This run uses the IHP SG13G2 PDK with a modified .lib file. The gates' delay, capacitance and power values were changed, so the results differ from those of the original IHP SG13G2. The other PDK files (.lef, .gds, wire RC) are unchanged.

[src/rtl/rf_dump_pkg.sv]
// rtl/rf_dump_pkg.sv - shared constants and FSM state type for the register-file dump reader
package rf_dump_pkg;

    localparam int NUM_REGS = 32;
    localparam int ADDR_W   = 5;
    localparam int DATA_W   = 32;

    typedef enum logic [1:0] {
        IDLE = 2'd0,
        READ = 2'd1,
        SEND = 2'd2,
        DONE = 2'd3
    } state_t;

endpackage

[src/rtl/rf_dump_if.sv]
// rtl/rf_dump_if.sv - control, RF read port and output stream bundle for rf_dump
// Optional macro RF_DUMP_FREEZE_EN adds core_stall.
// master: the dump engine (drives busy/done/rf_addr/out_*), slave: core + sink side.
interface rf_dump_if #(
    parameter int ADDR_W = rf_dump_pkg::ADDR_W,
    parameter int DATA_W = rf_dump_pkg::DATA_W
);
    logic              start;
    logic              busy;
    logic              done;
    logic [ADDR_W-1:0] rf_addr;
    logic [DATA_W-1:0] rf_data;
    logic              out_valid;
    logic              out_ready;
    logic [DATA_W-1:0] out_data;
    logic [ADDR_W-1:0] out_idx;
    logic              out_last;
`ifdef RF_DUMP_FREEZE_EN
    logic              core_stall;
`endif

    modport master (
        input  start, rf_data, out_ready,
        output busy, done, rf_addr, out_valid, out_data, out_idx, out_last
`ifdef RF_DUMP_FREEZE_EN
        , output core_stall
`endif
    );

    modport slave (
        output start, rf_data, out_ready,
        input  busy, done, rf_addr, out_valid, out_data, out_idx, out_last
`ifdef RF_DUMP_FREEZE_EN
        , input core_stall
`endif
    );

endinterface

[src/rtl/rf_dump.sv]
// rtl/rf_dump.sv - walks RF addresses 0..NUM_REGS-1 on start and streams each value out
// Ports: clk, rst (sync, active-high), bus (rf_dump_if.master: start/busy/done,
// rf_addr/rf_data read port, out_valid/out_ready/out_data/out_idx/out_last stream,
// core_stall when RF_DUMP_FREEZE_EN is defined).
module rf_dump
    import rf_dump_pkg::*;
#(
    parameter int NUM_REGS = rf_dump_pkg::NUM_REGS,
    parameter int ADDR_W   = rf_dump_pkg::ADDR_W,
    parameter int DATA_W   = rf_dump_pkg::DATA_W
) (
    input  logic        clk,
    input  logic        rst,
    rf_dump_if.master   bus
);

    localparam logic [ADDR_W-1:0] LAST_IDX = ADDR_W'(NUM_REGS - 1);

    state_t            r_state;
    logic [ADDR_W-1:0] r_cnt;
    logic [DATA_W-1:0] r_out_data;
    logic [ADDR_W-1:0] r_out_idx;
    logic              r_out_last;
    logic              r_out_valid;
    logic              r_busy;
    logic              r_done;

    logic              w_handshake;

    assign w_handshake = r_out_valid && bus.out_ready;

    // The counter doubles as the RF address; outside READ it simply holds.
    assign bus.rf_addr   = r_cnt;
    assign bus.out_data  = r_out_data;
    assign bus.out_idx   = r_out_idx;
    assign bus.out_last  = r_out_last;
    assign bus.out_valid = r_out_valid;
    assign bus.busy      = r_busy;
    assign bus.done      = r_done;

`ifdef RF_DUMP_FREEZE_EN
    // Freezing the core for the whole dump makes the captured words one snapshot.
    assign bus.core_stall = r_busy;
`else
    // Without freeze the core keeps writing; each word is sampled when it is read.
`endif

    always_ff @(posedge clk) begin
        if (rst) begin
            r_state     <= IDLE;
            r_cnt       <= '0;
            r_out_data  <= '0;
            r_out_idx   <= '0;
            r_out_last  <= 1'b0;
            r_out_valid <= 1'b0;
            r_busy      <= 1'b0;
            r_done      <= 1'b0;
        end else begin
            r_done <= 1'b0;
            case (r_state)
                IDLE: begin
                    if (bus.start) begin
                        r_cnt   <= '0;
                        r_busy  <= 1'b1;
                        r_state <= READ;
                    end
                end
                READ: begin
                    // Single sample point per word; later RF writes do not touch it.
                    r_out_data  <= bus.rf_data;
                    r_out_idx   <= r_cnt;
                    r_out_last  <= (r_cnt == LAST_IDX);
                    r_out_valid <= 1'b1;
                    r_state     <= SEND;
                end
                SEND: begin
                    if (w_handshake) begin
                        r_out_valid <= 1'b0;
                        if (r_out_last) begin
                            r_done  <= 1'b1;
                            r_state <= DONE;
                        end else begin
                            r_cnt   <= r_cnt + 1'b1;
                            r_state <= READ;
                        end
                    end
                end
                DONE: begin
                    r_busy  <= 1'b0;
                    r_state <= IDLE;
                end
                default: r_state <= IDLE;
            endcase
        end
    end

endmodule
[src/flat_wrapper.sv]
// flat-port wrapper written by rule: the top's interface ports become plain ports
module rf_dump_flat import rf_dump_pkg::*;
#(
    parameter int NUM_REGS = rf_dump_pkg::NUM_REGS,
    parameter int ADDR_W   = rf_dump_pkg::ADDR_W,
    parameter int DATA_W   = rf_dump_pkg::DATA_W
)
  (clk, rst, bus_start, bus_rf_data, bus_out_ready, bus_busy, bus_done, bus_rf_addr, bus_out_valid, bus_out_data, bus_out_idx, bus_out_last);
  rf_dump_if #(.ADDR_W(ADDR_W), .DATA_W(DATA_W)) bus_i ();
  input  logic clk;
  input  logic rst;
  input wire logic [$bits(bus_i.start)-1:0] bus_start;
  input wire logic [$bits(bus_i.rf_data)-1:0] bus_rf_data;
  input wire logic [$bits(bus_i.out_ready)-1:0] bus_out_ready;
  output wire logic [$bits(bus_i.busy)-1:0] bus_busy;
  output wire logic [$bits(bus_i.done)-1:0] bus_done;
  output wire logic [$bits(bus_i.rf_addr)-1:0] bus_rf_addr;
  output wire logic [$bits(bus_i.out_valid)-1:0] bus_out_valid;
  output wire logic [$bits(bus_i.out_data)-1:0] bus_out_data;
  output wire logic [$bits(bus_i.out_idx)-1:0] bus_out_idx;
  output wire logic [$bits(bus_i.out_last)-1:0] bus_out_last;
  assign bus_i.start = bus_start;
  assign bus_i.rf_data = bus_rf_data;
  assign bus_i.out_ready = bus_out_ready;
  assign bus_busy = bus_i.busy;
  assign bus_done = bus_i.done;
  assign bus_rf_addr = bus_i.rf_addr;
  assign bus_out_valid = bus_i.out_valid;
  assign bus_out_data = bus_i.out_data;
  assign bus_out_idx = bus_i.out_idx;
  assign bus_out_last = bus_i.out_last;
  rf_dump #(.NUM_REGS(NUM_REGS), .ADDR_W(ADDR_W), .DATA_W(DATA_W)) u_core (.clk(clk), .rst(rst), .bus(bus_i));
endmodule
[config.mk]
export PLATFORM = ihp-sg13g2
export DESIGN_NAME = rf_dump_flat
export DESIGN_NICKNAME = d
export VERILOG_FILES = /design/src/rtl/rf_dump_pkg.sv /design/src/rtl/rf_dump_if.sv /design/src/rtl/rf_dump.sv /design/src/flat_wrapper.sv
export SDC_FILE = /design/constraint.sdc
export NUM_CORES = 1
export LEC_CHECK = 0
export ABC_CLOCK_PERIOD_IN_PS = 2000
export BUFFER_PORTS_ARGS = -buffer_cell sg13g2_buf_4
export CAP_MARGIN = 20
export CELL_PAD_IN_SITES_DETAIL_PLACEMENT = 1
export CELL_PAD_IN_SITES_GLOBAL_PLACEMENT = 1
export CORE_ASPECT_RATIO = 1.2
export CORE_MARGIN = 25
export CORE_UTILIZATION = 40
export CTS_BUF_LIST = sg13g2_buf_8
export CTS_CLUSTER_SIZE = 4
export DETAILED_ROUTE_END_ITERATION = 8
export GPL_ROUTABILITY_DRIVEN = 0
export LIB_FILES = /design/modified/sg13g2_stdcell_typ_1p20V_25C.lib
export PLACE_DENSITY = 0.91
export REMOVE_ABC_BUFFERS = 1
export SETUP_SLACK_MARGIN = 0.3
export SLEW_MARGIN = 30
export SYNTH_ARGS = -nofsm -noshare
export SYNTH_HDL_FRONTEND = slang
export SYNTH_SLANG_ARGS = --single-unit
[constraint.sdc]
create_clock -name clk -period 2 [get_ports clk]
set_clock_uncertainty 0.15 [all_clocks]
set_input_delay 0 -clock clk [delete_from_list [all_inputs] [get_ports clk]]
set_output_delay 0 -clock clk [all_outputs]
set_load 0.02 [all_outputs]
[ihp-sg13g2_excerpts/config.mk]
# Excerpt of ihp-sg13g2/config.mk
# The design's config.mk overrides what is set with ?=.
export DONT_USE_CELLS += \
sg13g2_lgcp_1 \
sg13g2_sighold \
sg13g2_slgcp_1 \
sg13g2_dfrbp_2
export IO_PLACER_V ?= Metal2
export IO_PLACER_H ?= Metal3
export MIN_ROUTING_LAYER    ?= Metal2
export MAX_ROUTING_LAYER    ?= Metal5
[ihp-sg13g2_excerpts/tech.lef]
# Excerpt of ihp-sg13g2/lef/sg13g2_tech.lef
LAYER Metal1
  TYPE ROUTING ;
  DIRECTION HORIZONTAL ;
  PITCH 0.42 ;
  WIDTH 0.16 ;
END Metal1
LAYER Metal2
  TYPE ROUTING ;
  DIRECTION VERTICAL ;
  PITCH 0.48 ;
  WIDTH 0.20 ;
END Metal2
LAYER Metal3
  TYPE ROUTING ;
  DIRECTION HORIZONTAL ;
  PITCH 0.42 ;
  WIDTH 0.20 ;
END Metal3
LAYER Metal4
  TYPE ROUTING ;
  DIRECTION VERTICAL ;
  PITCH 0.48 ;
  WIDTH 0.20 ;
END Metal4
LAYER Metal5
  TYPE ROUTING ;
  DIRECTION HORIZONTAL ;
  PITCH 0.42 ;
  WIDTH 0.20 ;
END Metal5
# Excerpt of ihp-sg13g2/lef/sg13g2_stdcell.lef
SITE CoreSite
  CLASS CORE ;
  SIZE 0.48 BY 3.78 ;
END CoreSite
[ihp-sg13g2_excerpts/setRC.tcl]
# Excerpt of ihp-sg13g2/setRC.tcl
# Resistance in kohm and capacitance in pF, per um of wire. Final timing uses extracted values instead.
set_layer_rc -layer Metal2 -resistance 2.53519E-03 -capacitance 1.69121E-04
set_layer_rc -layer Metal3 -resistance 1.54329E-03 -capacitance 1.82832E-04
set_layer_rc -layer Metal4 -resistance 6.31424E-04 -capacitance 1.66454E-04
set_layer_rc -layer Metal5 -resistance 6.84051E-04 -capacitance 8.57431E-05
set_wire_rc -signal -resistance 2.07259E-03 -capacitance 1.73072E-04
set_wire_rc -clock -resistance 2.48603E-03 -capacitance 1.44812E-04
[ihp-sg13g2_excerpts/modified/cells.lib]
/* Modified .lib (not the original IHP SG13G2 values) */
/* An excerpt, not the whole library; the values are the modified ones that the flow read. Cells:
   for some kinds of gate, the type with the most total area after synthesis of run 1. It also
   covers part of the worst setup path after layout of run 1. Delay tables are given for some arcs
   of that path, cut to the rows and columns near its slews and loads. Further tables are examples,
   with their first few index points only. Everything else is left out. */
/* /design/modified/sg13g2_stdcell_typ_1p20V_25C.lib (modified) */
library (sg13g2_stdcell_typ_1p20V_25C) {
  delay_model : table_lookup;
  capacitive_load_unit (1,pf);
  leakage_power_unit : "1pW";
  time_unit : "1ns";
  voltage_unit : "1V";
  input_threshold_pct_fall : 50;
  input_threshold_pct_rise : 50;
  nom_voltage : 1.2;
  output_threshold_pct_fall : 50;
  output_threshold_pct_rise : 50;
  slew_lower_threshold_pct_fall : 20;
  slew_lower_threshold_pct_rise : 20;
  slew_upper_threshold_pct_fall : 80;
  slew_upper_threshold_pct_rise : 80;
  power_lut_template (POWER_7x7ds1) {
    variable_1 : input_transition_time;
    variable_2 : total_output_net_capacitance;
  }
  lu_table_template (TIMING_DELAY_7x7ds1) {
    variable_1 : input_net_transition;
    variable_2 : total_output_net_capacitance;
  }
  power_lut_template (passive_POWER_7x1ds1) {
    variable_1 : input_transition_time;
  }
  cell (sg13g2_a21oi_1) {
    area : 9.072;
    cell_leakage_power : 155.689;
    pin (Y) {
      direction : "output";
      function : "!((A1*A2)+B1)";
      max_capacitance : 0.3;
      timing () {
        related_pin : "A2";
        timing_sense : negative_unate;
        timing_type : combinational;
        cell_rise (TIMING_DELAY_7x7ds1) {
          index_1 ("0.0186, 0.0966, 0.174");
          index_2 ("0.001, 0.0234, 0.039");
          values ( \
            "0.0593411, 0.201367, 0.298942", \
            "0.0897745, 0.237208, 0.334935", \
            "0.108147, 0.267274, 0.365942" \
          );
        }
      }
      internal_power () {
        related_pin : "B1";
        rise_power (POWER_7x7ds1) {
          index_1 ("0.0186, 0.0966");
          index_2 ("0.001, 0.0234");
          values ( \
            "0.00319693, 0.00383479", \
            "0.00311219, 0.00348001" \
          );
        }
      }
    }
    pin (A1) {
      direction : "input";
      capacitance : 0.00340573;
    }
    pin (A2) {
      direction : "input";
      capacitance : 0.00344592;
    }
    pin (B1) {
      direction : "input";
      capacitance : 0.00325247;
    }
  }
  cell (sg13g2_buf_1) {
    area : 7.2576;
    pin (X) {
      direction : "output";
      function : "A";
      max_capacitance : 0.3;
      timing () {
        related_pin : "A";
        timing_sense : positive_unate;
        timing_type : combinational;
        cell_rise (TIMING_DELAY_7x7ds1) {
          index_1 ("0.0186, 0.0966, 0.174");
          index_2 ("0.001, 0.0234, 0.039");
          values ( \
            "0.0894616, 0.207567, 0.286004", \
            "0.149354, 0.26861, 0.347175", \
            "0.186818, 0.307402, 0.385817" \
          );
        }
      }
    }
    pin (A) {
      direction : "input";
      capacitance : 0.00217285;
    }
  }
  cell (sg13g2_buf_2) {
    area : 9.072;
    pin (X) {
      direction : "output";
      function : "A";
      max_capacitance : 0.6;
      timing () {
        related_pin : "A";
        timing_sense : positive_unate;
        timing_type : combinational;
        cell_rise (TIMING_DELAY_7x7ds1) {
          index_1 ("0.0186, 0.0966");
          index_2 ("0.001, 0.0468, 0.078");
          values ( \
            "0.100923, 0.227164, 0.305941", \
            "0.168315, 0.296501, 0.375192" \
          );
        }
      }
    }
    pin (A) {
      direction : "input";
      capacitance : 0.00251449;
    }
  }
  cell (sg13g2_buf_8) {
    area : 23.5872;
    cell_leakage_power : 1170.65;
    pin (X) {
      direction : "output";
      function : "A";
      max_capacitance : 2.4;
    }
    pin (A) {
      direction : "input";
      capacitance : 0.00822315;
    }
  }
  cell (sg13g2_dfrbpq_1) {
    area : 48.9888;
    cell_leakage_power : 561.568;
    pin (Q) {
      direction : "output";
      function : "IQ";
      max_capacitance : 0.3;
    }
    pin (CLK) {
      direction : "input";
      capacitance : 0.00265889;
      internal_power () {
        rise_power (passive_POWER_7x1ds1) {
          index_1 ("0.0186, 0.0966");
          values ( \
            "0.0192214, 0.0185493" \
          );
        }
      }
    }
    pin (D) {
      direction : "input";
      capacitance : 0.00136284;
    }
    pin (RESET_B) {
      direction : "input";
      capacitance : 0.00488319;
    }
    ff (IQ,IQN) {
      clear : "RESET_B'";
      clocked_on : "CLK";
      next_state : "D";
    }
  }
  cell (sg13g2_dfrbpq_2) {
    area : 50.8032;
    pin (Q) {
      direction : "output";
      function : "IQ";
      max_capacitance : 0.6;
      timing () {
        related_pin : "CLK";
        timing_sense : non_unate;
        timing_type : rising_edge;
        cell_rise (TIMING_DELAY_7x7ds1) {
          index_1 ("0.0186, 0.0966");
          index_2 ("0.001, 0.0468");
          values ( \
            "0.259592, 0.37083", \
            "0.317793, 0.429017" \
          );
        }
      }
    }
    pin (CLK) {
      direction : "input";
      capacitance : 0.0026679;
    }
    pin (D) {
      direction : "input";
      capacitance : 0.00136635;
    }
    pin (RESET_B) {
      direction : "input";
      capacitance : 0.00492549;
    }
    ff (IQ,IQN) {
      clear : "RESET_B'";
      clocked_on : "CLK";
      next_state : "D";
    }
  }
  cell (sg13g2_inv_1) {
    area : 5.4432;
    cell_leakage_power : 112.146;
    pin (Y) {
      direction : "output";
      function : "!(A)";
      max_capacitance : 0.3;
      timing () {
        related_pin : "A";
        timing_sense : negative_unate;
        timing_type : combinational;
        cell_rise (TIMING_DELAY_7x7ds1) {
          index_1 ("0.0186, 0.0966, 0.174");
          index_2 ("0.001, 0.0234, 0.039");
          values ( \
            "0.0335205, 0.138382, 0.208863", \
            "0.0649284, 0.207628, 0.280917", \
            "0.0806187, 0.262479, 0.344316" \
          );
        }
      }
    }
    pin (A) {
      direction : "input";
      capacitance : 0.0031542;
    }
  }
  cell (sg13g2_mux2_1) {
    area : 18.144;
    cell_leakage_power : 413.85;
    pin (X) {
      direction : "output";
      function : "(!S*A0)+(S*A1)";
      max_capacitance : 0.3;
      timing () {
        related_pin : "A0";
        timing_sense : positive_unate;
        timing_type : combinational;
        cell_rise (TIMING_DELAY_7x7ds1) {
          index_1 ("0.0186, 0.0966, 0.174");
          index_2 ("0.001, 0.0234");
          values ( \
            "0.0940926, 0.1782", \
            "0.136389, 0.220893", \
            "0.165171, 0.250739" \
          );
        }
      }
    }
    pin (A0) {
      direction : "input";
      capacitance : 0.00255811;
    }
    pin (A1) {
      direction : "input";
      capacitance : 0.00265384;
    }
    pin (S) {
      direction : "input";
      capacitance : 0.00464629;
    }
  }
  cell (sg13g2_nand2_1) {
    area : 7.2576;
    cell_leakage_power : 92.62;
    pin (Y) {
      direction : "output";
      function : "!(A*B)";
      max_capacitance : 0.3;
      internal_power () {
        related_pin : "B";
        rise_power (POWER_7x7ds1) {
          index_1 ("0.0186, 0.0966");
          index_2 ("0.001, 0.0234, 0.039");
          values ( \
            "0.0020716, 0.00222829, 0.00220208", \
            "0.00190959, 0.00208372, 0.00208924" \
          );
        }
      }
    }
    pin (A) {
      direction : "input";
      capacitance : 0.00328996;
    }
    pin (B) {
      direction : "input";
      capacitance : 0.00339506;
    }
  }
  cell (sg13g2_nand2b_1) {
    area : 9.072;
    pin (Y) {
      direction : "output";
      function : "!(!A_N*B)";
      max_capacitance : 0.3;
      timing () {
        related_pin : "B";
        timing_sense : negative_unate;
        timing_type : combinational;
        cell_fall (TIMING_DELAY_7x7ds1) {
          index_1 ("0.0186, 0.0966");
          index_2 ("0.001, 0.0234");
          values ( \
            "0.0658684, 0.23056", \
            "0.106434, 0.292261" \
          );
        }
      }
    }
    pin (A_N) {
      direction : "input";
      capacitance : 0.00255609;
    }
    pin (B) {
      direction : "input";
      capacitance : 0.00344892;
    }
  }
  cell (sg13g2_nand3b_1) {
    area : 12.7008;
    pin (Y) {
      direction : "output";
      function : "!(!A_N*B*C)";
      max_capacitance : 0.3;
      timing () {
        related_pin : "A_N";
        timing_sense : positive_unate;
        timing_type : combinational;
        cell_rise (TIMING_DELAY_7x7ds1) {
          index_1 ("0.0186, 0.0966");
          index_2 ("0.001, 0.0234");
          values ( \
            "0.0955397, 0.20793", \
            "0.153724, 0.267215" \
          );
        }
      }
    }
    pin (A_N) {
      direction : "input";
      capacitance : 0.00253372;
    }
    pin (B) {
      direction : "input";
      capacitance : 0.00338932;
    }
    pin (C) {
      direction : "input";
      capacitance : 0.00340842;
    }
  }
  cell (sg13g2_nor2_1) {
    area : 7.2576;
    cell_leakage_power : 91.2159;
    pin (Y) {
      direction : "output";
      function : "!(A+B)";
      max_capacitance : 0.3;
      timing () {
        related_pin : "A";
        timing_sense : negative_unate;
        timing_type : combinational;
        cell_rise (TIMING_DELAY_7x7ds1) {
          index_1 ("0.0186, 0.0966, 0.174");
          index_2 ("0.001, 0.0234, 0.039");
          values ( \
            "0.0750867, 0.309521, 0.470226", \
            "0.117443, 0.365232, 0.526477", \
            "0.140458, 0.413841, 0.577143" \
          );
        }
      }
    }
    pin (A) {
      direction : "input";
      capacitance : 0.00231092;
    }
    pin (B) {
      direction : "input";
      capacitance : 0.00221849;
    }
  }
  cell (sg13g2_o21ai_1) {
    area : 9.072;
    cell_leakage_power : 193.759;
    pin (Y) {
      direction : "output";
      function : "!((A1+A2)*B1)";
      max_capacitance : 0.3;
      timing () {
        related_pin : "A1";
        timing_sense : negative_unate;
        timing_type : combinational;
        cell_rise (TIMING_DELAY_7x7ds1) {
          index_1 ("0.0186, 0.0966, 0.174");
          index_2 ("0.001, 0.0234, 0.039");
          values ( \
            "0.0688467, 0.230336, 0.340914", \
            "0.0982087, 0.263713, 0.374582", \
            "0.117301, 0.292278, 0.403553" \
          );
        }
      }
    }
    pin (A1) {
      direction : "input";
      capacitance : 0.00316926;
    }
    pin (A2) {
      direction : "input";
      capacitance : 0.00314016;
    }
    pin (B1) {
      direction : "input";
      capacitance : 0.00301705;
    }
  }
  cell (sg13g2_or2_2) {
    area : 10.8864;
    cell_leakage_power : 297.571;
    pin (X) {
      direction : "output";
      function : "(A+B)";
      max_capacitance : 0.6;
      timing () {
        related_pin : "A";
        timing_sense : positive_unate;
        timing_type : combinational;
        cell_rise (TIMING_DELAY_7x7ds1) {
          index_1 ("0.0186, 0.0966");
          index_2 ("0.001, 0.0468");
          values ( \
            "0.115179, 0.239064", \
            "0.187051, 0.312265" \
          );
        }
      }
    }
    pin (A) {
      direction : "input";
      capacitance : 0.00287363;
    }
    pin (B) {
      direction : "input";
      capacitance : 0.00267185;
    }
  }
  cell (sg13g2_tiehi) {
    area : 7.2576;
    cell_leakage_power : 133.552;
    pin (L_HI) {
      direction : "output";
      function : "1";
    }
  }
}
The following results are with the modified .lib, not the original.
# Use of the excerpt's cells after synthesis of run 1
[synth_cell_usage]
columns = ["lib_cell", "count", "area_um2"]
rows = [
  ["dfrbpq_1", 48, 2351.5],
  ["nand2_1", 76, 551.6],
  ["a21oi_1", 43, 390.1],
  ["buf_8", 5, 117.9],
  ["o21ai_1", 8, 72.6],
  ["buf_1", 7, 50.8],
  ["nand2b_1", 5, 45.4],
  ["nor2_1", 4, 29.0],
  ["inv_1", 5, 27.2],
  ["mux2_1", 1, 18.1],
  ["nand3b_1", 1, 12.7],
  ["or2_2", 1, 10.9],
  ["tiehi", 1, 7.3],
  ["types not in the excerpt (13)", 22, 273.9],
  ["all cells", 227, 3958.9],
]

# Slew, load and delay along the final worst setup path of run 1
# Extracted parasitics: loads include the wires, and delays are computed at the effective capacitance, not at the whole load.
[layout_launch]
path_kind = "reg-to-reg"
launch_clock_arrival_ns = 0.3488
[layout_path_arcs]
columns = ["lib_cell", "pins", "edges", "wire_delay_in_ns", "input_slew_ns", "fanout", "output_load_pF", "arc_delay_ns"]
rows = [
  ["dfrbpq_2", "CLK -> Q", "rise -> rise", 0.0000, 0.0575, 3, 0.0149, 0.3223],
  ["nand3b_1", "A_N -> Y", "rise -> rise", 0.0002, 0.0673, 1, 0.0054, 0.1540],
  ["buf_2", "A -> X", "rise -> rise", 0.0000, 0.0842, 4, 0.0264, 0.2282],
  ["buf_1", "A -> X", "rise -> rise", 0.0004, 0.1160, 1, 0.0080, 0.1963],
  ["buf_1", "A -> X", "rise -> rise", 0.0001, 0.0796, 1, 0.0057, 0.1613],
  ["buf_1", "A -> X", "rise -> rise", 0.0001, 0.0619, 1, 0.0070, 0.1548],
  ["nand2b_1", "B -> Y", "rise -> fall", 0.0001, 0.0699, 1, 0.0049, 0.1236],
  ["a21oi_1", "A2 -> Y", "fall -> rise", 0.0000, 0.0824, 1, 0.0067, 0.1213],
]
[layout_capture]
t_arrival_ns = 1.8116
required_ns = 2.0012
slack_ns = 0.1897

The following results are with the modified .lib, not the original.
==> results of run 1 <==
## cell usage after synthesis
master | number | area share, %
o21ai_1 | 8 | 1.8
nand2_1 | 76 | 14
or2_2 | 1 | 0.27
inv_1 | 5 | 0.69
a22oi_1 | 2 | 0.55
nor3_1 | 3 | 0.69
a21oi_1 | 43 | 9.9
dfrbpq_1 | 48 | 59
nand2b_1 | 5 | 1.1
nor2b_1 | 2 | 0.46
nand3_1 | 3 | 0.69
nand2b_2 | 2 | 0.73
nor2_1 | 4 | 0.73
mux2_1 | 1 | 0.46
or2_1 | 1 | 0.23
nor2b_2 | 1 | 0.32
buf_4 | 1 | 0.37
nor2_2 | 1 | 0.27
tiehi | 1 | 0.18
buf_16 | 1 | 1.1
buf_1 | 7 | 1.3
buf_8 | 5 | 3.0
nand4_1 | 2 | 0.55
nand2_2 | 2 | 0.55
nand3b_1 | 1 | 0.32
a221oi_1 | 1 | 0.37
## per-layer routing
metal / vias up / track usage [%]
Metal1: 1137 / -
Metal2: 1250 / 21.8
Metal3: 73 / 9.97
Metal4: 0 / 0
Metal5: - / 0
## flip-flops by register name (all words and copies together) (netlist names)
signal	cells
u_core.bus.busy	1
u_core.bus.done	1
u_core.bus.out_data	32
u_core.bus.out_idx	5
u_core.bus.out_last	1
u_core.bus.out_valid	1
u_core.bus.rf_addr	5
u_core.r_state	2
## worst reg2reg max path: stages, from the launching register on
cell and delay [ps]:
dfrbpq_2 320, nand3b_1 150, buf_2 230, buf_1 200, buf_1 160, buf_1 150
nand2b_1 120, a21oi_1 120
## area by class of cell
class / instances / share of cell area [%]
Multi-Input combinational cell: 159 / 22.0
Clock buffer: 9 / 3.13
Inverter: 5 / 0.427
Sequential cell: 48 / 34.7
Tie cell: 48 / 5.13
Timing Repair Buffer: 155 / 34.5
## per-stage QoR
step | hold WS, ps | TNS (ps)
2_1_floorplan | -76.4 | -2720
3_3_place_gp | 127 | 0
3_5_place_dp | 126 | 0
4_1_cts | 200 | 0
5_1_grt | 292 | 0
6_report | 274 | 0
## kinds of logic (layout without fill, tap and decap cells)
logic type      after synthesis  count (layout)  share of synthesized area, %
compound gates               54              54                          12.6
buf+inv                      19             169                          6.46
mux                           1               1                         0.458
other cells                   1              48                         0.183
flops                        48              48                          59.4
simple gates                104             104                          20.9
## timing repair
| item | CTS | global route |
|---|---|---|
| pin swaps | 2 | 21 |
| gates resized for setup | 16 | 53 |
| hold buffers | 35 | 0 |
| hold endpoints to repair | 37 | 0 |
| setup endpoints to repair | 42 | 43 |
| setup buffers | 8 | 8 |
## path summary, 6_finish.rpt
path                                 from                      end  slack, ps  cells past startpoint
setup / recovery      u_core.bus.out_last        u_core.r_state[1]        190                      7
hold reg to reg   u_core.bus.out_data[12]  u_core.bus.out_data[12]        360                      2
hold / removal              bus_out_ready    u_core.bus.rf_addr[0]        270                      6
setup reg to reg      u_core.bus.out_last        u_core.r_state[1]        190                      7
## power by group
part / total, mW / switching (mW) / internal (mW)
sequential: 2.35 / 0.0200 / 2.33
clock: 0.596 / 0.261 / 0.335
combinational: 0.341 / 0.155 / 0.186
total: 3.29 / 0.436 / 2.85
==> results_dict.tcl, run 1 <==
set metrics [dict create \
    relSlewSlack_pct 84.8 \
    tapCellCount 0 \
    cts_buffer_depth 2 \
    cellPowerDensity_nw_per_um2 484 \
    worstSetupPathType "register to register" \
    die-area_sq_um 22400 \
    grt_pass1_wl_um 18400 \
    dpl_cell_area_sq_um 5480 \
    synth_seq_cells 48 \
    ir_worst_vdd_uv 4000 \
    ios 82 \
    cp_max_fo 4 \
    cp_slowest_cell "dfrbpq_2" \
    cts.clk_slew.worst_paths_ps 60 \
    cp-start-kind "register" \
    start_util_pct 41.5 \
    htreeDepth 3 \
    routed_wl_um 15000 \
    cp_cell_sequence "nand3b_1, buf_2, buf_1, buf_1, buf_1, nand2b_1, a21oi_1" \
    crit_path_max_incr_delay_ps 320 \
    cp.required_ps 2000 \
    rsz0062_at_grt "true" \
    finalMaxSlewViolations 0 \
    worst_setup_path_end_kind "register" \
    synth_cells 227 \
    postRouteAntennaNets 0 \
    die_w_um 141 \
    die_h_um 159 \
    worst-path-buf-inv 4 \
    final_area_sq_um 6790 \
    clk_latency_ps 350 \
    antennaDiodeCount 0 \
    syn_avg_cell_area_sq_um 17.4 \
    metal2_length_um 8820 \
    dp.cells 364 \
    port_buffers 81 \
    root_buffer "buf_8" \
    wl_metal3_um 5450 \
    hold_violations 0 \
    dr.pass1.iters 4 \
    crit_top_cell "buf_1" \
    gr-total-overflow 0 \
    core_area_sq_um 9550 \
    seqCellArea_sq_um 2360 \
    layout_commonest_cell "buf_4" \
    timing.fmax_mhz 552 \
    cts_sinks 48 \
    layout.cells.non_filler 424 \
    top_layer "Metal4" \
    drt_iter0_markers 172 \
    rows 28 \
    yosysUniqueCellTypes 26 \
    num-fill-cells 595 \
    finalSetupViolations 0 \
    dr_wl_metal4_um 694 \
    numCtsBuffers 9 \
    place_ws_ps 49.8 \
    power_mw 3.29 \
    finalCritPeriodShare_pct 90.5 \
    vias 2460 \
    track_usage_pct 7.62 \
    area_delta_synth_final_pct 71.5 \
    wire_per_inst_um 35.3 \
    hp-class "input pin to register" \
    utilization_pct 71.1 \
    final_cell_mix "83 x buf_4, 52 x nand2_1, 48 x tiehi, 44 x dfrbpq_1, 35 x dlygate4sd3_1" \
    dp_hpwl_um 7900 \
    yosys_warnings 1 \
    netlist_area_sq_um 3960 \
    drc_errors 0 \
    maxCapViolations 0 \
    layout-drive-gt1-share_pct 37.3 \
    routed_via_density 5.80 \
    min_period_ps 1810 \
    drv_fanout 0 \
    grt_pass1_vias 2392 \
    crit_family "buffers and inverters" \
    status "finished clean" \
    p_leak_nw 347 \
    grt_start_max_net_pins 9 \
    ys_seq_area_share_pct 59.4 \
    fin_nets 462 \
    multi_input_area_sq_um 1500 \
    cts_tree "done" \
    setup_slack_ps 190 \
    antenna_found_initial 0 \
    crit_arrival_ps 1810 \
    tightest_slew_ps 380 \
]
(Power assumes the default switching activity.)
==> run 2, diff against run 1 <==
--- a/config.mk
+++ b/config.mk
@@ -5,6 +5,7 @@
 export SDC_FILE = /design/constraint.sdc
 export NUM_CORES = 1
 export LEC_CHECK = 0
+export ABC_AREA = 1
 export ABC_CLOCK_PERIOD_IN_PS = 2000
 export BUFFER_PORTS_ARGS = -buffer_cell sg13g2_buf_4
 export CAP_MARGIN = 20
@@ -18,7 +19,8 @@
 export DETAILED_ROUTE_END_ITERATION = 8
 export GPL_ROUTABILITY_DRIVEN = 0
 export LIB_FILES = /design/modified/sg13g2_stdcell_typ_1p20V_25C.lib
-export PLACE_DENSITY = 0.91
+export PLACE_DENSITY = 0.92
+export RECOVER_POWER = 50
 export REMOVE_ABC_BUFFERS = 1
 export SETUP_SLACK_MARGIN = 0.3
 export SLEW_MARGIN = 30
The following results are with the modified .lib, not the original.
==> run 2 against run 1 <==
Cell count grew 0.71%. Clock power fell by 4.2%. Sequential share of layout area grew 2.8 points. Count of clock-buffer cells in the layout unchanged. First-iteration DRC count rose by 27%. Global-route usage down 0.082 points. Critical path depth shrank 2. Die area is 1.0% lower. Cell area is 7.5% lower. Synthesized cell count rose by 0.44%. Maximum frequency fell by 2.3%. Highest routed layer is now Metal5.
==> results_dict.tcl, run 2 <==
set metrics [dict create \
    num-fill-cells 620 \
    timing.fmax_mhz 540 \
    yosysUniqueCellTypes 22 \
    htreeDepth 3 \
    rsz0062_at_grt "true" \
    die-area_sq_um 22200 \
    cp-start-kind "register" \
    cp_cell_sequence "nand2_2, buf_8, buf_1, o21ai_1, a21oi_1" \
    numCtsBuffers 9 \
    finalCritPeriodShare_pct 92.6 \
    reg2reg_depth 5 \
    drt_iter0_markers 219 \
    die_h_um 158 \
    cts.clk_slew.worst_paths_ps 60 \
    netlist_area_sq_um 3900 \
    dr.pass1.iters 4 \
    seqCellArea_sq_um 2360 \
    min_path_cells 5 \
    vias 2374 \
    dp_hpwl_um 7930 \
    worstSetupPathType "register to register" \
    cp_slowest_cell "dfrbpq_2" \
    clk_latency_ps 340 \
    synth_most_common_cell "dfrbpq_1" \
    hold_violations 0 \
    final_area_sq_um 6280 \
    cp.required_ps 2000 \
    finalSetupViolations 0 \
    crit_arrival_ps 1860 \
    tapCellCount 0 \
    yosys-top-cells-count "48 x dfrbpq_1, 46 x a21oi_1, 42 x o21ai_1" \
    synth_seq_cells 48 \
    grt_pass1_vias 2301 \
    routed_wl_um 13700 \
    cts_tree "done" \
    rows 28 \
    dpl_cell_area_sq_um 5460 \
    largest_reg_flops 32 \
    drv_fanout 0 \
    p_leak_nw 385 \
    layout.cells.non_filler 427 \
    routed_via_density 5.56 \
    drc_errors 0 \
    layout_commonest_cell "buf_1" \
    gr-total-overflow 0 \
    ys_seq_area_share_pct 60.3 \
    synthFlopType "dfrbpq_1" \
    ios 82 \
    relSlewSlack_pct 86.4 \
    synth_cells 228 \
    crit_path_max_incr_delay_ps 370 \
    antennaDiodeCount 0 \
    finalMaxSlewViolations 0 \
    cp_max_fo 6 \
    hp-class "input pin to register" \
    cts_sinks 48 \
    fin_nets 465 \
    synth_area_leaders "dfrbpq_1 60%, a21oi_1 11%, o21ai_1 9.8%" \
    area_delta_synth_final_pct 61.1 \
    maxCapViolations 0 \
    grt_pass1_wl_um 17700 \
    setup_tns_ps 0 \
    root_buffer "buf_8" \
    track_usage_pct 7.54 \
    grt_start_max_net_pins 9 \
    layout-drive-gt1-share_pct 19.2 \
    yosysTopAreaCell "dfrbpq_1" \
    ir_worst_vdd_uv 3840 \
    yosys_warnings 1 \
    cts_buffer_depth 2 \
    multi_input_area_sq_um 1160 \
    worst_setup_path_end_kind "register" \
    postRouteAntennaNets 0 \
    wire_per_inst_um 32.1 \
    dp.cells 363 \
    status "finished clean" \
    syn_avg_cell_area_sq_um 17.1 \
    synth_top_area_share_pct 60.3 \
    cellPowerDensity_nw_per_um2 532 \
    port_buffers 81 \
    die_w_um 140 \
    core_area_sq_um 9450 \
    tightest_slew_ps 341 \
    min_period_ps 1850 \
    antenna_found_initial 0 \
    start_util_pct 41.3 \
    power_mw 3.34 \
    final_cell_mix "70 x buf_1, 48 x tiehi, 46 x a21oi_1, 46 x dfrbpq_1, 42 x o21ai_1" \
]
run 2: cell count changes after synthesis, moves of 4 or more:
cell | before | now
nor2_1 | 4 | 11
o21ai_1 | 8 | 42
inv_1 | 5 | 40
buf_4 | 1 | 5
buf_1 | 7 | 2
nand2b_1 | 5 | 0
nand2_1 | 76 | 6
run 2: per-stage QoR:
| step | hold WS (ps) | setup WS (ps) | utilization (%) |
|---|---|---|---|
| 2_1_floorplan | -76.4 | -413 | - |
| 3_3_place_gp | 119 | 318 | 57.8 |
| 3_5_place_dp | 132 | 180 | 57.8 |
| 4_1_cts | 1.04 | 308 | 67.0 |
| 5_1_grt | 73.5 | 74.7 | 66.5 |
| 6_report | 47.8 | 147 | 66.5 |
run 2: worst paths after layout:
check,from,endpoint,slack [ps]
worst max-delay path,u_core.r_state[0],u_core.bus.out_data[4],150
worst min-delay path,rst,u_core.bus.out_data[6],50
worst max register to register,u_core.r_state[0],u_core.bus.out_data[4],150
worst min register to register,u_core.bus.out_data[14],u_core.bus.out_data[14],320
run 2: per-layer routing:
metal	global-route usage [%]	routed length, um	part of all wire [%]
Metal3	8.85	4570	33
Metal2	23.1	8210	60
Metal5	0	41	0.30
Metal4	0.237	879	6.4
run 2: kinds of logic after synthesis:
logic type,share of synthesized area (%)
DFF,60.3
buffers and inverters,11.0
other,0.186
AOI/OAI and AO/OA,21.1
and+or+nand+nor,7.40
run 2: layout make-up:
class | count | share of cell area (%)
multi-input combinational | 123 | 18.5
tie | 48 | 5.55
inverter | 43 | 3.99
sequential | 48 | 37.5
clock buffer | 9 | 3.38
timing repair buffer | 156 | 31.1
run 2: worst max-delay path: cells and delay by family, from the launching register on:
kind | cells | cell delay (ps)
simple gates | 1 | 310
flops | 1 | 370
buf+inv | 2 | 530
compound gates | 2 | 310
run 2: timing repair:
item                       4_1_cts  5_1_grt
pin swaps                        3       12
gates cloned                     0        0
hold endpoints to repair        43        0
hold buffers                    37        0
setup endpoints to repair       29       32
gates resized for setup          6       27
setup buffers                    5       13
run 2: where the power goes:
group / switching [mW] / internal [mW]
sequential: 0.0258 / 2.39
combinational: 0.185 / 0.175
clock: 0.236 / 0.334
total: 0.447 / 2.90
